## src/rtl/sysbus_line_fetch_pkg.sv

```systemverilog
// Shared Sysbus definitions for the line-fill engine: tag type codes,
// FSM state encoding and the line-alignment helper.
package sysbus_pkg;

    localparam logic [3:0] REQ_READ      = 4'h1;
    localparam logic [3:0] REQ_WRITE     = 4'h2;
    localparam logic [3:0] REQ_MASK_TYPE = 4'hf;

    // Widest address the alignment helper handles; callers cast in and out.
    localparam int unsigned ALIGN_W = 128;

    typedef enum logic [1:0] {
        IDLE,
        REQ,
        RESP,
        DONE
    } fetch_state_e;

    // Clears the byte-offset-within-line bits; beats and data_width are powers of two.
    function automatic logic [ALIGN_W-1:0] line_align(
        input logic [ALIGN_W-1:0] addr,
        input int unsigned        beats,
        input int unsigned        data_width
    );
        logic [ALIGN_W-1:0] line_bytes;
        line_bytes = ALIGN_W'(beats * data_width / 8);
        return addr & ~(line_bytes - ALIGN_W'(1));
    endfunction

endpackage

```

## src/rtl/sysbus_line_fetch_if.sv

```systemverilog
// Client fill handshake plus Sysbus request/response channels of the
// line-fill engine. master = engine side, slave = client/uncore side.
interface sysbus_line_fetch_if #(
    parameter int unsigned DATA_WIDTH = 64,
    parameter int unsigned TAG_WIDTH  = 13,
    parameter int unsigned BEATS      = 8
);
    logic                        fill_valid;
    logic [DATA_WIDTH-1:0]       fill_addr;
    logic                        fill_ready;

    logic                        line_valid;
    logic [DATA_WIDTH-1:0]       line_addr;
    logic [DATA_WIDTH*BEATS-1:0] line_data;
    logic                        line_ready;

    logic [DATA_WIDTH-1:0]       req;
    logic [TAG_WIDTH-1:0]        reqtag;
    logic                        reqcyc;
    logic                        reqack;

    logic [DATA_WIDTH-1:0]       resp;
    logic [TAG_WIDTH-1:0]        resptag;
    logic                        respcyc;
    logic                        respack;

    modport master (
        input  fill_valid, fill_addr, line_ready, reqack, resp, resptag, respcyc,
        output fill_ready, line_valid, line_addr, line_data, req, reqtag, reqcyc, respack
    );

    modport slave (
        output fill_valid, fill_addr, line_ready, reqack, resp, resptag, respcyc,
        input  fill_ready, line_valid, line_addr, line_data, req, reqtag, reqcyc, respack
    );

endinterface

```

## src/rtl/sysbus_line_fetch_line_assembler.sv

```systemverilog
// Beat counter and slot register that collects BEATS response beats into
// one line; full marks the write that completes the line.
module line_assembler #(
    parameter int unsigned DATA_WIDTH = 64,
    parameter int unsigned BEATS      = 8
) (
    input  logic                        clk,
    input  logic                        rst_n,
    input  logic                        clr,
    input  logic                        we,
    input  logic [DATA_WIDTH-1:0]       beat,
    output logic                        full,
    output logic [DATA_WIDTH*BEATS-1:0] line
);

    localparam int unsigned CW = $clog2(BEATS);

    logic [CW-1:0]               cnt;
    logic [DATA_WIDTH*BEATS-1:0] slots;

    assign full = we && (cnt == CW'(BEATS - 1));
    assign line = slots;

    always_ff @(posedge clk) begin
        if (!rst_n) begin
            cnt   <= '0;
            slots <= '0;
        end else if (clr) begin
            cnt <= '0;
        end else if (we) begin
            slots[cnt*DATA_WIDTH +: DATA_WIDTH] <= beat;
            cnt <= full ? '0 : cnt + CW'(1);
        end
    end

endmodule

```

## src/rtl/sysbus_line_fetch.sv

```systemverilog
// Read-miss line-fill engine: one tagged Sysbus read per client request,
// collects BEATS matching-tag response beats and hands back the line.
module sysbus_line_fetch
    import sysbus_pkg::*;
#(
    parameter int unsigned           DATA_WIDTH = 64,
    parameter int unsigned           TAG_WIDTH  = 13,
    parameter int unsigned           BEATS      = 8,
    parameter logic [TAG_WIDTH-5:0]  TAG_ID     = (TAG_WIDTH-4)'(1)
) (
    input  logic                 clk,
    input  logic                 reset,
    sysbus_line_fetch_if.master  bus
);

    localparam logic [TAG_WIDTH-1:0] ISSUE_TAG = {REQ_READ, TAG_ID};

    fetch_state_e state, state_nx;

    logic                        fill_ready_c;
    logic                        reqcyc_c;
    logic                        respack_c;
    logic                        line_valid_c;
    logic                        accept_fill;
    logic                        line_full;
    logic [DATA_WIDTH-1:0]       aligned;
    logic [DATA_WIDTH-1:0]       req_q;
    logic [DATA_WIDTH-1:0]       line_addr_q;
    logic [TAG_WIDTH-1:0]        reqtag_q;
    logic [DATA_WIDTH*BEATS-1:0] line_q;

    assign aligned = DATA_WIDTH'(line_align(ALIGN_W'(bus.fill_addr), BEATS, DATA_WIDTH));

    always_ff @(posedge clk) begin
        if (!reset) state <= IDLE;
        else        state <= state_nx;
    end

    always_comb begin
        state_nx     = state;
        fill_ready_c = 1'b0;
        reqcyc_c     = 1'b0;
        respack_c    = 1'b0;
        line_valid_c = 1'b0;
        accept_fill  = 1'b0;
        unique case (state)
            IDLE: begin
                fill_ready_c = 1'b1;
                if (bus.fill_valid) begin
                    accept_fill = 1'b1;
                    state_nx    = REQ;
                end
            end
            REQ: begin
                reqcyc_c = 1'b1;
                if (bus.reqack) state_nx = RESP;
            end
            RESP: begin
                // Foreign-tag beats belong to another requester and are left unacknowledged.
                respack_c = bus.respcyc && (bus.resptag == ISSUE_TAG);
                if (line_full) state_nx = DONE;
            end
            DONE: begin
                line_valid_c = 1'b1;
                if (bus.line_ready) state_nx = IDLE;
            end
            default: state_nx = IDLE;
        endcase
    end

    always_ff @(posedge clk) begin
        if (!reset) begin
            req_q       <= '0;
            line_addr_q <= '0;
            reqtag_q    <= '0;
        end else if (accept_fill) begin
            req_q       <= aligned;
            line_addr_q <= aligned;
            reqtag_q    <= ISSUE_TAG;
        end
    end

    line_assembler #(
        .DATA_WIDTH (DATA_WIDTH),
        .BEATS      (BEATS)
    ) u_asm (
        .clk   (clk),
        .rst_n (reset),
        .clr   (accept_fill),
        .we    (respack_c),
        .beat  (bus.resp),
        .full  (line_full),
        .line  (line_q)
    );

    assign bus.fill_ready = fill_ready_c;
    assign bus.reqcyc     = reqcyc_c;
    assign bus.respack    = respack_c;
    assign bus.line_valid = line_valid_c;
    assign bus.req        = req_q;
    assign bus.reqtag     = reqtag_q;
    assign bus.line_addr  = line_addr_q;
    assign bus.line_data  = line_q;

endmodule

```

## src/flat_wrapper.sv

```systemverilog
// flat-port wrapper written by rule: the top's interface ports become plain ports
module sysbus_line_fetch_flat import sysbus_pkg::*;
#(
    parameter int unsigned           DATA_WIDTH = 64,
    parameter int unsigned           TAG_WIDTH  = 13,
    parameter int unsigned           BEATS      = 8,
    parameter logic [TAG_WIDTH-5:0]  TAG_ID     = (TAG_WIDTH-4)'(1)
)
  (clk, reset, bus_fill_valid, bus_fill_addr, bus_line_ready, bus_reqack, bus_resp, bus_resptag, bus_respcyc, bus_fill_ready, bus_line_valid, bus_line_addr, bus_line_data, bus_req, bus_reqtag, bus_reqcyc, bus_respack);
  sysbus_line_fetch_if #(.DATA_WIDTH(DATA_WIDTH), .TAG_WIDTH(TAG_WIDTH), .BEATS(BEATS)) bus_i ();
  input  logic clk;
  input  logic reset;
  input wire logic [$bits(bus_i.fill_valid)-1:0] bus_fill_valid;
  input wire logic [$bits(bus_i.fill_addr)-1:0] bus_fill_addr;
  input wire logic [$bits(bus_i.line_ready)-1:0] bus_line_ready;
  input wire logic [$bits(bus_i.reqack)-1:0] bus_reqack;
  input wire logic [$bits(bus_i.resp)-1:0] bus_resp;
  input wire logic [$bits(bus_i.resptag)-1:0] bus_resptag;
  input wire logic [$bits(bus_i.respcyc)-1:0] bus_respcyc;
  output wire logic [$bits(bus_i.fill_ready)-1:0] bus_fill_ready;
  output wire logic [$bits(bus_i.line_valid)-1:0] bus_line_valid;
  output wire logic [$bits(bus_i.line_addr)-1:0] bus_line_addr;
  output wire logic [$bits(bus_i.line_data)-1:0] bus_line_data;
  output wire logic [$bits(bus_i.req)-1:0] bus_req;
  output wire logic [$bits(bus_i.reqtag)-1:0] bus_reqtag;
  output wire logic [$bits(bus_i.reqcyc)-1:0] bus_reqcyc;
  output wire logic [$bits(bus_i.respack)-1:0] bus_respack;
  assign bus_i.fill_valid = bus_fill_valid;
  assign bus_i.fill_addr = bus_fill_addr;
  assign bus_i.line_ready = bus_line_ready;
  assign bus_i.reqack = bus_reqack;
  assign bus_i.resp = bus_resp;
  assign bus_i.resptag = bus_resptag;
  assign bus_i.respcyc = bus_respcyc;
  assign bus_fill_ready = bus_i.fill_ready;
  assign bus_line_valid = bus_i.line_valid;
  assign bus_line_addr = bus_i.line_addr;
  assign bus_line_data = bus_i.line_data;
  assign bus_req = bus_i.req;
  assign bus_reqtag = bus_i.reqtag;
  assign bus_reqcyc = bus_i.reqcyc;
  assign bus_respack = bus_i.respack;
  sysbus_line_fetch #(.DATA_WIDTH(DATA_WIDTH), .TAG_WIDTH(TAG_WIDTH), .BEATS(BEATS), .TAG_ID(TAG_ID)) u_core (.clk(clk), .reset(reset), .bus(bus_i));
endmodule
```

## config.mk

```make
export PLATFORM = asap7
export DESIGN_NAME = sysbus_line_fetch_flat
export DESIGN_NICKNAME = d
export VERILOG_FILES = /design/src/rtl/sysbus_line_fetch_pkg.sv /design/src/rtl/sysbus_line_fetch_if.sv /design/src/rtl/sysbus_line_fetch_line_assembler.sv /design/src/rtl/sysbus_line_fetch.sv /design/src/flat_wrapper.sv
export SDC_FILE = /design/constraint.sdc
export NUM_CORES = 1
export LEC_CHECK = 0
export BUFFER_PORTS_ARGS = -buffer_cell BUFx2_ASAP7_75t_R
export CORE_MARGIN = 1
export CORE_UTILIZATION = 48
export CORNER = BC
export DETAILED_ROUTE_END_ITERATION = 10
export PLACE_DENSITY = 0.75
export SKIP_CTS_REPAIR_TIMING = 1
export SYNTH_ARGS = -nofsm -noshare
export SYNTH_HDL_FRONTEND = slang
export SYNTH_SLANG_ARGS = --single-unit
```

## constraint.sdc

```tcl
# times in ps, capacitances in fF
create_clock -name clk -period 190 [get_ports clk]
set_input_delay 19 -clock clk [delete_from_list [all_inputs] [get_ports clk]]
set_output_delay 19 -clock clk [all_outputs]
set_load 2 [all_outputs]
```

==> results.md, run 1 <==
- Max-slew violations: 0
- P_leak: 406 nW
- Seq/Total Area, Yosys: 41.5%
- Avg WL per Cell: 2.95 um
- Reg2Reg Depth: 10
- H-tree Lvls: 1
- Worst EP arrival: 228 ps
- CTS sink cnt: 576
- Crit-path cells: BUFx3 -> AND5x2 -> BUFx6f -> BUFx6f -> AND2x4 -> BUFx6f
- Worst Tran Pin Value: 101 ps
- Slew HR: 68.4%
- Detailed-router iteration count before antenna repair: 4
- Endpoints failing setup: 541
- Vias after detailed routing: 37.5k
- Core region area: 838 um^2
- Area grow syn2layout: 31.6%
- Io pins: 804
- Crit path top cell by count: BUFx6f
- Setup ws final: -56.7 ps
- M3 global-route usage: 27.2%
- GRT busiest layer: M2
- Synthesized flop and latch total: 576
- Via density: 7.80
- Pre-CTS setup slack: -41.8 ps
- Fmax: 4050 MHz
- Crit path max fanout: 8
- Drt initial violations: 959
- Synthesized cell area: 405 um^2
- Pin count of the biggest net entering global routing: 91
- Fin. Hold Viols: 0
- Die Area: 964 um^2
- Fin Hold WS: 3.10 ps
- Pwr Density: 17800 nW/um^2
- Ant diodes: 0
- Drt drc: 0
- Period utilization: 130%
- Peak VDD IR: 9.80 mV
- Global route overflow: 0
- RSZ-0062 raised after global routing: yes
- Design area: 533 um^2
- Die width: 31.1 um
- Worst skew pair latency: 81 ps
- Routability cong.: 0.596
- Crit. End Element: output pin
- Skew final: 9.27 ps
- Num CTS Buffers: 30
- CTS clk-pin slew, worst paths: 16 ps
- CP max stage delay: 41 ps
- Critical Path Source Type: register
- Post-Syn Area per Cell: 0.121 um^2
- Reported max-cap violation count: 0
- Hold path depth: 5
- # nets final: 4670
- Placed Area: 462 um^2
- Share of cells above drive strength 1: 46.6%
- M2 Usage GRT: 35.1%
- Status: finished with violations
- Critical Path RT: 171 ps
- Die Height: 31.1 um
- Slowest CP cell: DFFHQNx1
- HP Class: input pin to register
- Routed Antenna Nets: 0
- Crit path kind: register to output pin
- Hpwl dp: 9.28 mm
- Port Buffers: 774
- Initial Utilization: 48.4%
- Failing checks: setup timing
- Yosys warnings: 1
- Vias in the first global route: 28.9k
- Row cnt: 107
- Total track usage: 14.6%
- Worst-case clock buffer depth: 3
- Min Tclk post-route: 247 ps
- M4 Use GR: 5.41%
- Synth cell types: 25
- Post-Synthesis Cells: 3358
- Root Driver: BUFx8
- First-pass GRT wire length: 17.6 mm
- CTS tree: done
- Total Wirelength: 14.2 mm
[sequential cells by signal, summed over array words and instances, names as in the netlist]
name	count
u_core.bus.line_addr	58
u_core.bus.reqtag	1
u_core.state	2
u_core.u_asm.cnt	3
u_core.u_asm.line	512
[cell usage in the layout (no fill, tap or decap), types with 2 or more instances in the layout]
cell type | Yosys | layout
AND2x2 | 266 | 265
AND3x1 | 6 | 5
AND4x1 | 6 | 6
AND5x1 | 257 | 251
AND5x2 | 0 | 6
AO21x1 | 138 | 138
AO21x2 | 180 | 180
BUFx12 | 0 | 8
BUFx12f | 0 | 53
BUFx16f | 0 | 29
BUFx2 | 381 | 1218
BUFx24 | 0 | 7
BUFx3 | 27 | 110
BUFx4 | 0 | 5
BUFx4f | 0 | 9
BUFx6f | 21 | 145
BUFx8 | 0 | 4
DFFHQNx1 | 576 | 576
INVx1 | 582 | 580
INVx3 | 0 | 3
NAND2x1 | 322 | 322
NOR2x1 | 7 | 7
OA211x2 | 59 | 59
OAI21x1 | 255 | 255
OR3x1 | 5 | 4
OR4x1 | 259 | 257
OR4x2 | 0 | 2
OR5x2 | 0 | 5
TIELOx1 | 1 | 23
[layout make-up]
class                      instances  area, um^2
timing repair buffer            1538         136
clock inverter                     5       0.758
inverter                         582        25.5
tap                              268        7.81
tie                               23        1.01
sequential                       576         168
fill                            3895         305
multi-input combinational       1772         180
clock buffer                      50        13.5
[final timing paths]
| check | from | endpoint | slack, ps |
|---|---|---|---|
| setup / recovery | u_core.state[0] | bus_respack | -57 |
| hold / removal | bus_resp[62] | u_core.u_asm.line[62] | 3 |
| setup reg to reg | u_core.state[0] | u_core.u_asm.line[397] | -51 |
| hold reg to reg | u_core.bus.reqtag[0] | u_core.bus.reqtag[0] | 37 |
[power by group]
group          switching [mW]  internal, mW  total (mW)
registers              0.0210          4.63        4.66
logic                   0.590         0.492        1.08
clock network            1.72          2.04        3.75
[through the flow]
step	util [%]	total power [mW]	cells	setup TNS, ps
finish	63.6	9.49	4814	-19493
global route	63.6	9.61	4814	-21398
CTS	56.8	9.21	4241	-9627
detailed placement	55.1	5.62	4186	-16893
global placement	55.1	5.62	4186	-17171
floorplan	-	5.36	3380	-2366
[synthesized netlist by cell type]
| cell | number | area [um^2] |
|---|---|---|
| INVx1 | 582 | 25.5 |
| AND5x1 | 257 | 30.0 |
| OAI21x1 | 255 | 29.7 |
| AOI21x1 | 1 | 0.117 |
| AND4x1 | 6 | 0.612 |
| BUFx3 | 27 | 2.36 |
| TIELOx1 | 1 | 0.0437 |
| AND3x1 | 6 | 0.525 |
| NOR2x1 | 7 | 0.612 |
| BUFx6f | 21 | 3.06 |
| OA21x2 | 1 | 0.102 |
| AND2x2 | 266 | 23.3 |
| OA211x2 | 59 | 6.88 |
| OR2x2 | 1 | 0.0875 |
| AO21x1 | 138 | 12.1 |
| OR5x1 | 4 | 0.467 |
| AO31x2 | 1 | 0.233 |
| DFFHQNx1 | 576 | 168 |
| AO21x2 | 180 | 18.4 |
| OR3x1 | 5 | 0.437 |
| OR4x1 | 259 | 26.4 |
| OA31x2 | 1 | 0.219 |
| BUFx2 | 381 | 27.8 |
| AOI221x1 | 1 | 0.204 |
| NAND2x1 | 322 | 28.2 |
[layer usage]
| metal | wire, um | vias up |
|---|---|---|
| M1 | - | 13422 |
| M2 | 4710 | 19615 |
| M3 | 6570 | 3885 |
| M4 | 2280 | 620 |
| M5 | 637 | 4 |
| M6 | 1 | 0 |
| M7 | 0 | - |
[critical path: cells and delay by family, from the launching register on]
kind	cells	cell delay [ps]
and+or+nand+nor	2	40
DFF	1	41
buffers and inverters	4	60
[cells by family after synthesis]
family | after synthesis | share of synthesized area [%]
other | 1 | 0.0108
AO/OA/AOI/OAI | 637 | 16.8
AND/OR/NAND/NOR | 1133 | 27.3
flip-flops | 576 | 41.5
buffers and inverters | 1011 | 14.5
No activity file was read; power rests on OpenSTA's default activity.
==> run 2, diff against run 1 <==
==> constraint.sdc (replaced) <==
# times in ps, capacitances in fF
create_clock -name clk -period 190 [get_ports clk]
set_input_delay 38 -clock clk [delete_from_list [all_inputs] [get_ports clk]]
set_output_delay 38 -clock clk [all_outputs]
set_load 2 [all_outputs]
==> results.md, run 2 (synthesis gave the netlist of run 1 again) <==
- Status: finished with violations
- Failing checks: setup timing
- Worst EP arrival: 229 ps (+2 ps)
- Drt initial violations: 813 (-15%)
- Avg WL per Cell: 2.87 um (-2.6%)
- Crit-path cells: INVx2 -> AND5x2 -> BUFx6f -> BUFx6f -> AND2x4 -> BUFx6f
- Die width: 31.1 um (unchanged)
- Fin. Hold Viols: 0 (unchanged)
- Vias after detailed routing: 36.4k (-3.1%)
- CTS clk-pin slew, worst paths: 18 ps (+2 ps)
- Fin Hold WS: 1.24 ps (-1.86 ps)
- Io pins: 804 (unchanged)
- Max-slew violations: 0 (unchanged)
- Min Tclk post-route: 267 ps (+20.8 ps)
- CP max stage delay: 45 ps (+4 ps)
- Fmax: 3740 MHz (-7.8%)
- # nets final: 4513 (-3.4%)
- Pwr Density: 17800 nW/um^2 (+0.17%)
- Routed Antenna Nets: 0 (unchanged)
- Slowest CP cell: DFFHQNx1
- Period utilization: 141% (+11 points)
- Most common cell after layout, fill and taps aside: BUFx2
- Most frequent cells in the layout: BUFx2 (1075), INVx1 (581), DFFHQNx1 (576), NAND2x1 (322), AND2x2 (263)
- Hpwl dp: 9.22 mm (-0.67%)
- CTS tree: done
- Routed wl M4: 2.22 mm (-2.4%)
- Worst-case clock buffer depth: 3 (unchanged)
- Root Driver: BUFx8
- Num CTS Buffers: 29 (-3.3%)
- First-pass GRT wire length: 17.6 mm (-0.26%)
- Die Height: 31.1 um (unchanged)
- P_leak: 391 nW (-3.5%)
- Row cnt: 107 (unchanged)
- Pre-CTS setup slack: -57.6 ps (-15.8 ps)
- Worst Tran Pin Value: 102 ps (+0.514 ps)
- CTS sink cnt: 576 (unchanged)
- RSZ-0062 raised after global routing: yes
- Skew final: 9.57 ps (+0.293 ps)
- Reported max-cap violation count: 0 (unchanged)
- Worst skew pair latency: 83 ps (+2 ps)
- Core region area: 838 um^2 (unchanged)
- Final Power: 9.25 mW (-2.6%)
- Wire length on M2: 4.56 mm (-3.2%)
- Initial Utilization: 48.4% (unchanged)
- Crit path max fanout: 5 (-3)
- Critical Path Source Type: register
- Critical Path RT: 152 ps (-19 ps)
- Port Buffers: 774 (unchanged)
- Placed Area: 466 um^2 (+0.90%)
- Peak VDD IR: 11.3 mV (+16%)
- Slew HR: 68.2% (-0.16 points)
- Vias in the first global route: 29.0k (+0.40%)
- Total track usage: 14.4% (-0.12 points)
- Crit path kind: register to output pin
- H-tree Lvls: 1 (unchanged)
- HP Class: input pin to register
- Endpoints failing setup: 578 (+6.8%)
- M3 WL: 6.01 mm (-8.6%)
- Max FFs per register: 512 (unchanged)
- Reg2Reg Depth: 9 (-1)
- Detailed-router iteration count before antenna repair: 4 (unchanged)
- Setup ws final: -77.5 ps (-20.8 ps)
- Drt drc: 0 (unchanged)
- Hold path depth: 4 (-1)
- Die Area: 964 um^2 (unchanged)
- Design area: 519 um^2 (-2.7%)
- Area grow syn2layout: 28.0%
- Share of cells above drive strength 1: 44.6% (-2.0 points)
- Crit. End Element: output pin
- Global route overflow: 0 (unchanged)
- Multi-input logic area: 180 um^2 (-0.22%)
- Total Wirelength: 13.4 mm (-5.8%)
- Pin count of the biggest net entering global routing: 88 (-3.3%)
- Fill cells: 3936 (+1.1%)
- Via density: 7.81 (+0.15%)
- Register area: 168 um^2 (unchanged)
- Ant diodes: 0 (unchanged)
- Total negative slack: -25602 ps (-6109 ps)
- Crit path top cell by count: BUFx6f
- Routability cong.: 0.597 (+0.18%)
## run 2: cell types whose count changed in the layout (fill, tap and decap cells not counted), moves of 4 or more
cell,change
BUFx6f,-15
BUFx2,-143
BUFx3,+12
OR5x2,-4
BUFx12f,-6
BUFx12,-5
## run 2: cell type report
cell class / instances / share of cell area, %
Timing Repair Buffer: 1384 / 23.8
Tap cell: 268 / 1.51
Sequential cell: 576 / 32.4
Inverter: 582 / 4.91
Tie cell: 23 / 0.194
Clock inverter: 6 / 0.160
Clock buffer: 48 / 2.41
Multi-Input combinational cell: 1770 / 34.7
## run 2: routing by layer
layer  up-vias  part of all wire, %  global-route usage (%)
M7           -                    0                       0
M4         590                   17                    5.36
M5           6                  4.4                    3.64
M3        3702                   45                    26.5
M6           0                0.037                       0
M2       18978                   34                    35.5
M1       13100                    -                       -
## run 2: path summary, 6_finish.rpt
path | from | end | slack [ps]
worst max-delay path | u_core.state[1] | bus_respack | -77
worst min-delay path | bus_resp[12] | u_core.u_asm.line[12] | 1
worst max register to register | u_core.state[1] | u_core.u_asm.line[364] | -70
worst min register to register | u_core.bus.reqtag[0] | u_core.bus.reqtag[0] | 36
## run 2: worst max-delay path, delay by kind of cell (launching register included)
family	cells	cell delay [ps]
buffers and inverters	4	52
DFF	1	45
and+or+nand+nor	2	45
## run 2: report_power, final
| group | total (mW) | internal [mW] | switching (mW) |
|---|---|---|---|
| Clock | 3.58 | 1.89 | 1.70 |
| Sequential | 4.65 | 4.63 | 0.0188 |
| Combinational | 1.01 | 0.447 | 0.565 |
| Total | 9.25 | 6.97 | 2.28 |
## run 2: stage by stage
stage | instances | util, %
after CTS | 4273 | 57.2
after global placement | 4219 | 55.6
after floorplan | 3380 | -
after detailed placement | 4219 | 55.6
final | 4657 | 61.9
after global routing | 4657 | 61.9
==> run 3, diff against run 2 <==
- CORE_UTILIZATION: 48 -> 47
- PLACE_DENSITY: 0.75 -> 0.76
- SYNTH_HIERARCHICAL: default -> 1
- SYNTH_MINIMUM_KEEP_SIZE: default -> 0
==> results.md, run 3 <==
- Setup ws final: -62.3 ps (+15.2 ps)
- Avg WL per Cell: 2.80 um (-2.5%)
- Core region area: 693 um^2 (-17%)
- Dominant cell type by area after synthesis: DFFHQNx1
- Vias after detailed routing: 27.4k (-25%)
- Critical Path Source Type: register
- Status: finished with violations
- Global route overflow: 0 (unchanged)
- Post-Synthesis Cells: 2687 (-20%)
- Failing checks: setup timing
- HP Class: input pin to register
- Fin. Hold Viols: 0 (unchanged)
- # nets final: 3685 (-18%)
- Routability cong.: 0.651 (+9.1%)
- CTS tree: done
- Critical Path RT: 263 ps (+111 ps)
- RSZ-0062 raised after global routing: yes
- R2r setup slk: -62 ps (+8 ps)
- Row cnt: 97 (-9.3%)
- Vias in the first global route: 23.3k (-20%)
- Detailed-router iteration count before antenna repair: 4 (unchanged)
- Final Power: 8.77 mW (-5.2%)
- Total Wirelength: 10.7 mm (-20%)
- CTS sink cnt: 576 (unchanged)
- Fin util: 60.3% (-1.6 points)
- Root Driver: BUFx8
- Main flop type after synthesis: DFFHQNx1
- Crit. End Element: register
- Most common cell after layout, fill and taps aside: BUFx2
- Fin Hold WS: 2.85 ps (+1.62 ps)
- Pre-CTS setup slack: -84.4 ps (-26.8 ps)
- CTS clk-pin slew, worst paths: 18 ps (about the same)
- Ys async rst share: 0% (unchanged)
- Hold path depth: 4 (unchanged)
- Die Height: 28.5 um (-8.2%)
- Die Area: 813 um^2 (-16%)
- Int Power: 6.64 mW (-4.6%)
- M2 Usage GRT: 30.5% (-5.0 points)
- Top-count cell post-synth: INVx1
- Switching share of power: 24.2% (-0.41 points)
- Share of cells above drive strength 1: 38.0% (-6.6 points)
- Via density: 7.21 (-7.7%)
- Ranking of synthesized cells by area: DFFHQNx1 (51%), AND3x1 (14%), AO21x1 (13%)
- Drt initial violations: 883 (+8.6%)
- Placed Area: 385 um^2 (-17%)
- Most frequent cells in the layout: BUFx2 (905), INVx1 (577), DFFHQNx1 (576), AND3x1 (514), AO21x1 (502)
- Pwr Density: 21000 nW/um^2 (+18%)
- Die width: 28.5 um (-8.2%)
- Fill cells: 3471 (-12%)
- Hold endpoint: u_core/u_asm/line[156]
- Design area: 418 um^2 (-19%)
- Total track usage: 14.1% (-0.36 points)
- Io pins: 804 (unchanged)
- Worst skew pair latency: 78 ps (-5 ps)
- GRT busiest layer: M2
- CP bufs+invs: 2 (-2)
- Worst EP arrival: 326 ps (+96 ps)
- Pin count of the biggest net entering global routing: 73 (-17%)
- Slew HR: 59.1% (-9.2 points)
- Crit path max fanout: 21 (+16)
- Post-Syn Area per Cell: 0.123 um^2 (+1.9%)
- Fmax: 3960 MHz (+6.0%)
- Slowest CP cell: OR4x2
- Post-synth top cells: INVx1 (579), DFFHQNx1 (576), AND3x1 (514)
- Min Tclk post-route: 252 ps (-15.2 ps)
- First-pass GRT wire length: 14.3 mm (-19%)
- Yosys warnings: 34 (+33)
- Routed Antenna Nets: 0 (unchanged)
- Synthesized flop and latch total: 576 (unchanged)
- Max FFs per register: 512 (unchanged)
- Skew final: 8.30 ps (-1.27 ps)
- Period utilization: 133% (-8.0 points)
- Ant diodes: 0 (unchanged)
- HP Start: bus_resp[28]
- Synth cell types: 31 (+24%)
- Crit-path cells: INVx2 -> OR5x1 -> NOR3x1 -> NAND2x1 -> OR4x2 -> BUFx6f -> AND3x1 -> AO21x1
- Port Buffers: 774 (unchanged)
- CP max stage delay: 44 ps (about the same)
- Num CTS Buffers: 29 (unchanged)
- Hpwl dp: 7.48 mm (-19%)
- H-tree Lvls: 1 (unchanged)
- Sw Pwr: 2.13 mW (-6.7%)
- Reg2Reg Depth: 8 (-1)
- P_leak: 316 nW (-19%)
- Clock share of power: 38.4% (-0.4 points)
- Area share of the largest cell type after synthesis: 50.9% (+9.4 points)
- Endpoints failing setup: 578 (unchanged)
- Area grow syn2layout: 26.5%
- Max-slew violations: 0 (unchanged)
- Reg2reg start: u_core/state[0]
- Gate power share: 8.6% (-2.4 points)
- CP top delay family: simple AND/OR/NAND/NOR gates
- Crit path kind: register to register
- Initial Utilization: 47.7% (-0.71 points)
- Reg-to-reg endpoint: u_core/u_asm/line[56]
- Part of the power in registers: 53.0% (+2.7 points)
- M3 global-route usage: 27.9% (+1.4 points)
- Reported max-cap violation count: 0 (unchanged)
- Worst-case clock buffer depth: 3 (unchanged)
- Drt drc: 0 (unchanged)
- Seq/Total Area, Yosys: 50.9% (+9.4 points)
- M4 Use GR: 6.22% (+0.86 points)
- Peak VDD IR: 12.1 mV (+7.0%)
- Synthesized cell area: 330 um^2 (-18%)
- Worst Tran Pin Value: 131 ps (+29.3 ps)
run 3: changes by cell type after synthesis, sizes merged, moves of 2 or more:
cell   change
AND2     -199
AND3     +508
AND5     -253
AO21     +196
BUF      -150
NAND2    -321
NOR2       -2
OA21       +2
OAI21    -255
OR2       +57
OR3        -3
OR4      -252
run 3: worst max-delay path by stage:
stage,from,cells past startpoint,end,slack [ps]
5_1_grt,u_core/state[0],9,u_core/u_asm/line[86],-67
6_report,u_core/state[0],8,u_core/u_asm/line[56],-62
4_1_cts,u_core/state[0],4,bus_respack,-67
3_3_place_gp,bus_resptag[2],9,u_core/u_asm/line[130],-83
2_1_floorplan,bus_resptag[2],9,u_core/u_asm/line[373],-45
3_5_place_dp,bus_resptag[2],9,u_core/u_asm/line[130],-84
run 3: cell type report:
class	count	area (um^2)	share of cell area [%]
Multi-Input combinational cell	1249	113	27.0
Sequential cell	576	168	40.2
Inverter	582	25.7	6.15
Clock buffer	41	10.9	2.61
Tie cell	23	1.01	0.241
Tap cell	243	7.09	1.70
Clock inverter	12	1.50	0.360
Timing Repair Buffer	1077	90.5	21.7
run 3: logic make-up (layout without fill, tap and decap cells):
logic type | after synthesis | count (layout) | share of synthesized area [%]
buffers and inverters | 861 | 1712 | 15.0
and+or+nand+nor | 670 | 670 | 18.2
AOI/OAI and AO/OA | 578 | 578 | 15.9
DFF | 576 | 576 | 50.9
other | 1 | 23 | 0.0132
xor gates and xnor gates | 1 | 1 | 0.0486
run 3: layer usage:
| metal | wire, um | up-vias |
|---|---|---|
| M1 | - | 10105 |
| M2 | 3640 | 14316 |
| M3 | 5040 | 2505 |
| M4 | 1460 | 473 |
| M5 | 477 | 14 |
| M6 | 1 | 6 |
| M7 | 34 | - |
run 3: stage by stage:
stage | setup TNS (ps) | instances
final | -27795 | 3803
after global placement | -38399 | 3564
after floorplan | -22487 | 2709
after global routing | -30731 | 3803
after CTS | -26455 | 3617
after detailed placement | -39087 | 3564
run 3: power by group through the flow:
stage          logic, mW  clock network [mW]  registers, mW
2_1_floorplan      0.494                   0           4.81
3_3_place_gp       0.682                   0           4.81
3_5_place_dp       0.682                   0           4.81
4_1_cts            0.684                3.37           4.65
5_1_grt            0.778                3.48           4.64
6_report           0.756                3.37           4.65
run 3: worst reg2reg max path, stage delays in order (launching register included):
cell and delay (ps):
DFFHQNx1 43, INVx2 11, OR5x1 33, NOR3x1 24, NAND2x1 20, OR4x2 44, BUFx6f 21, AND3x1 37
AO21x1 16
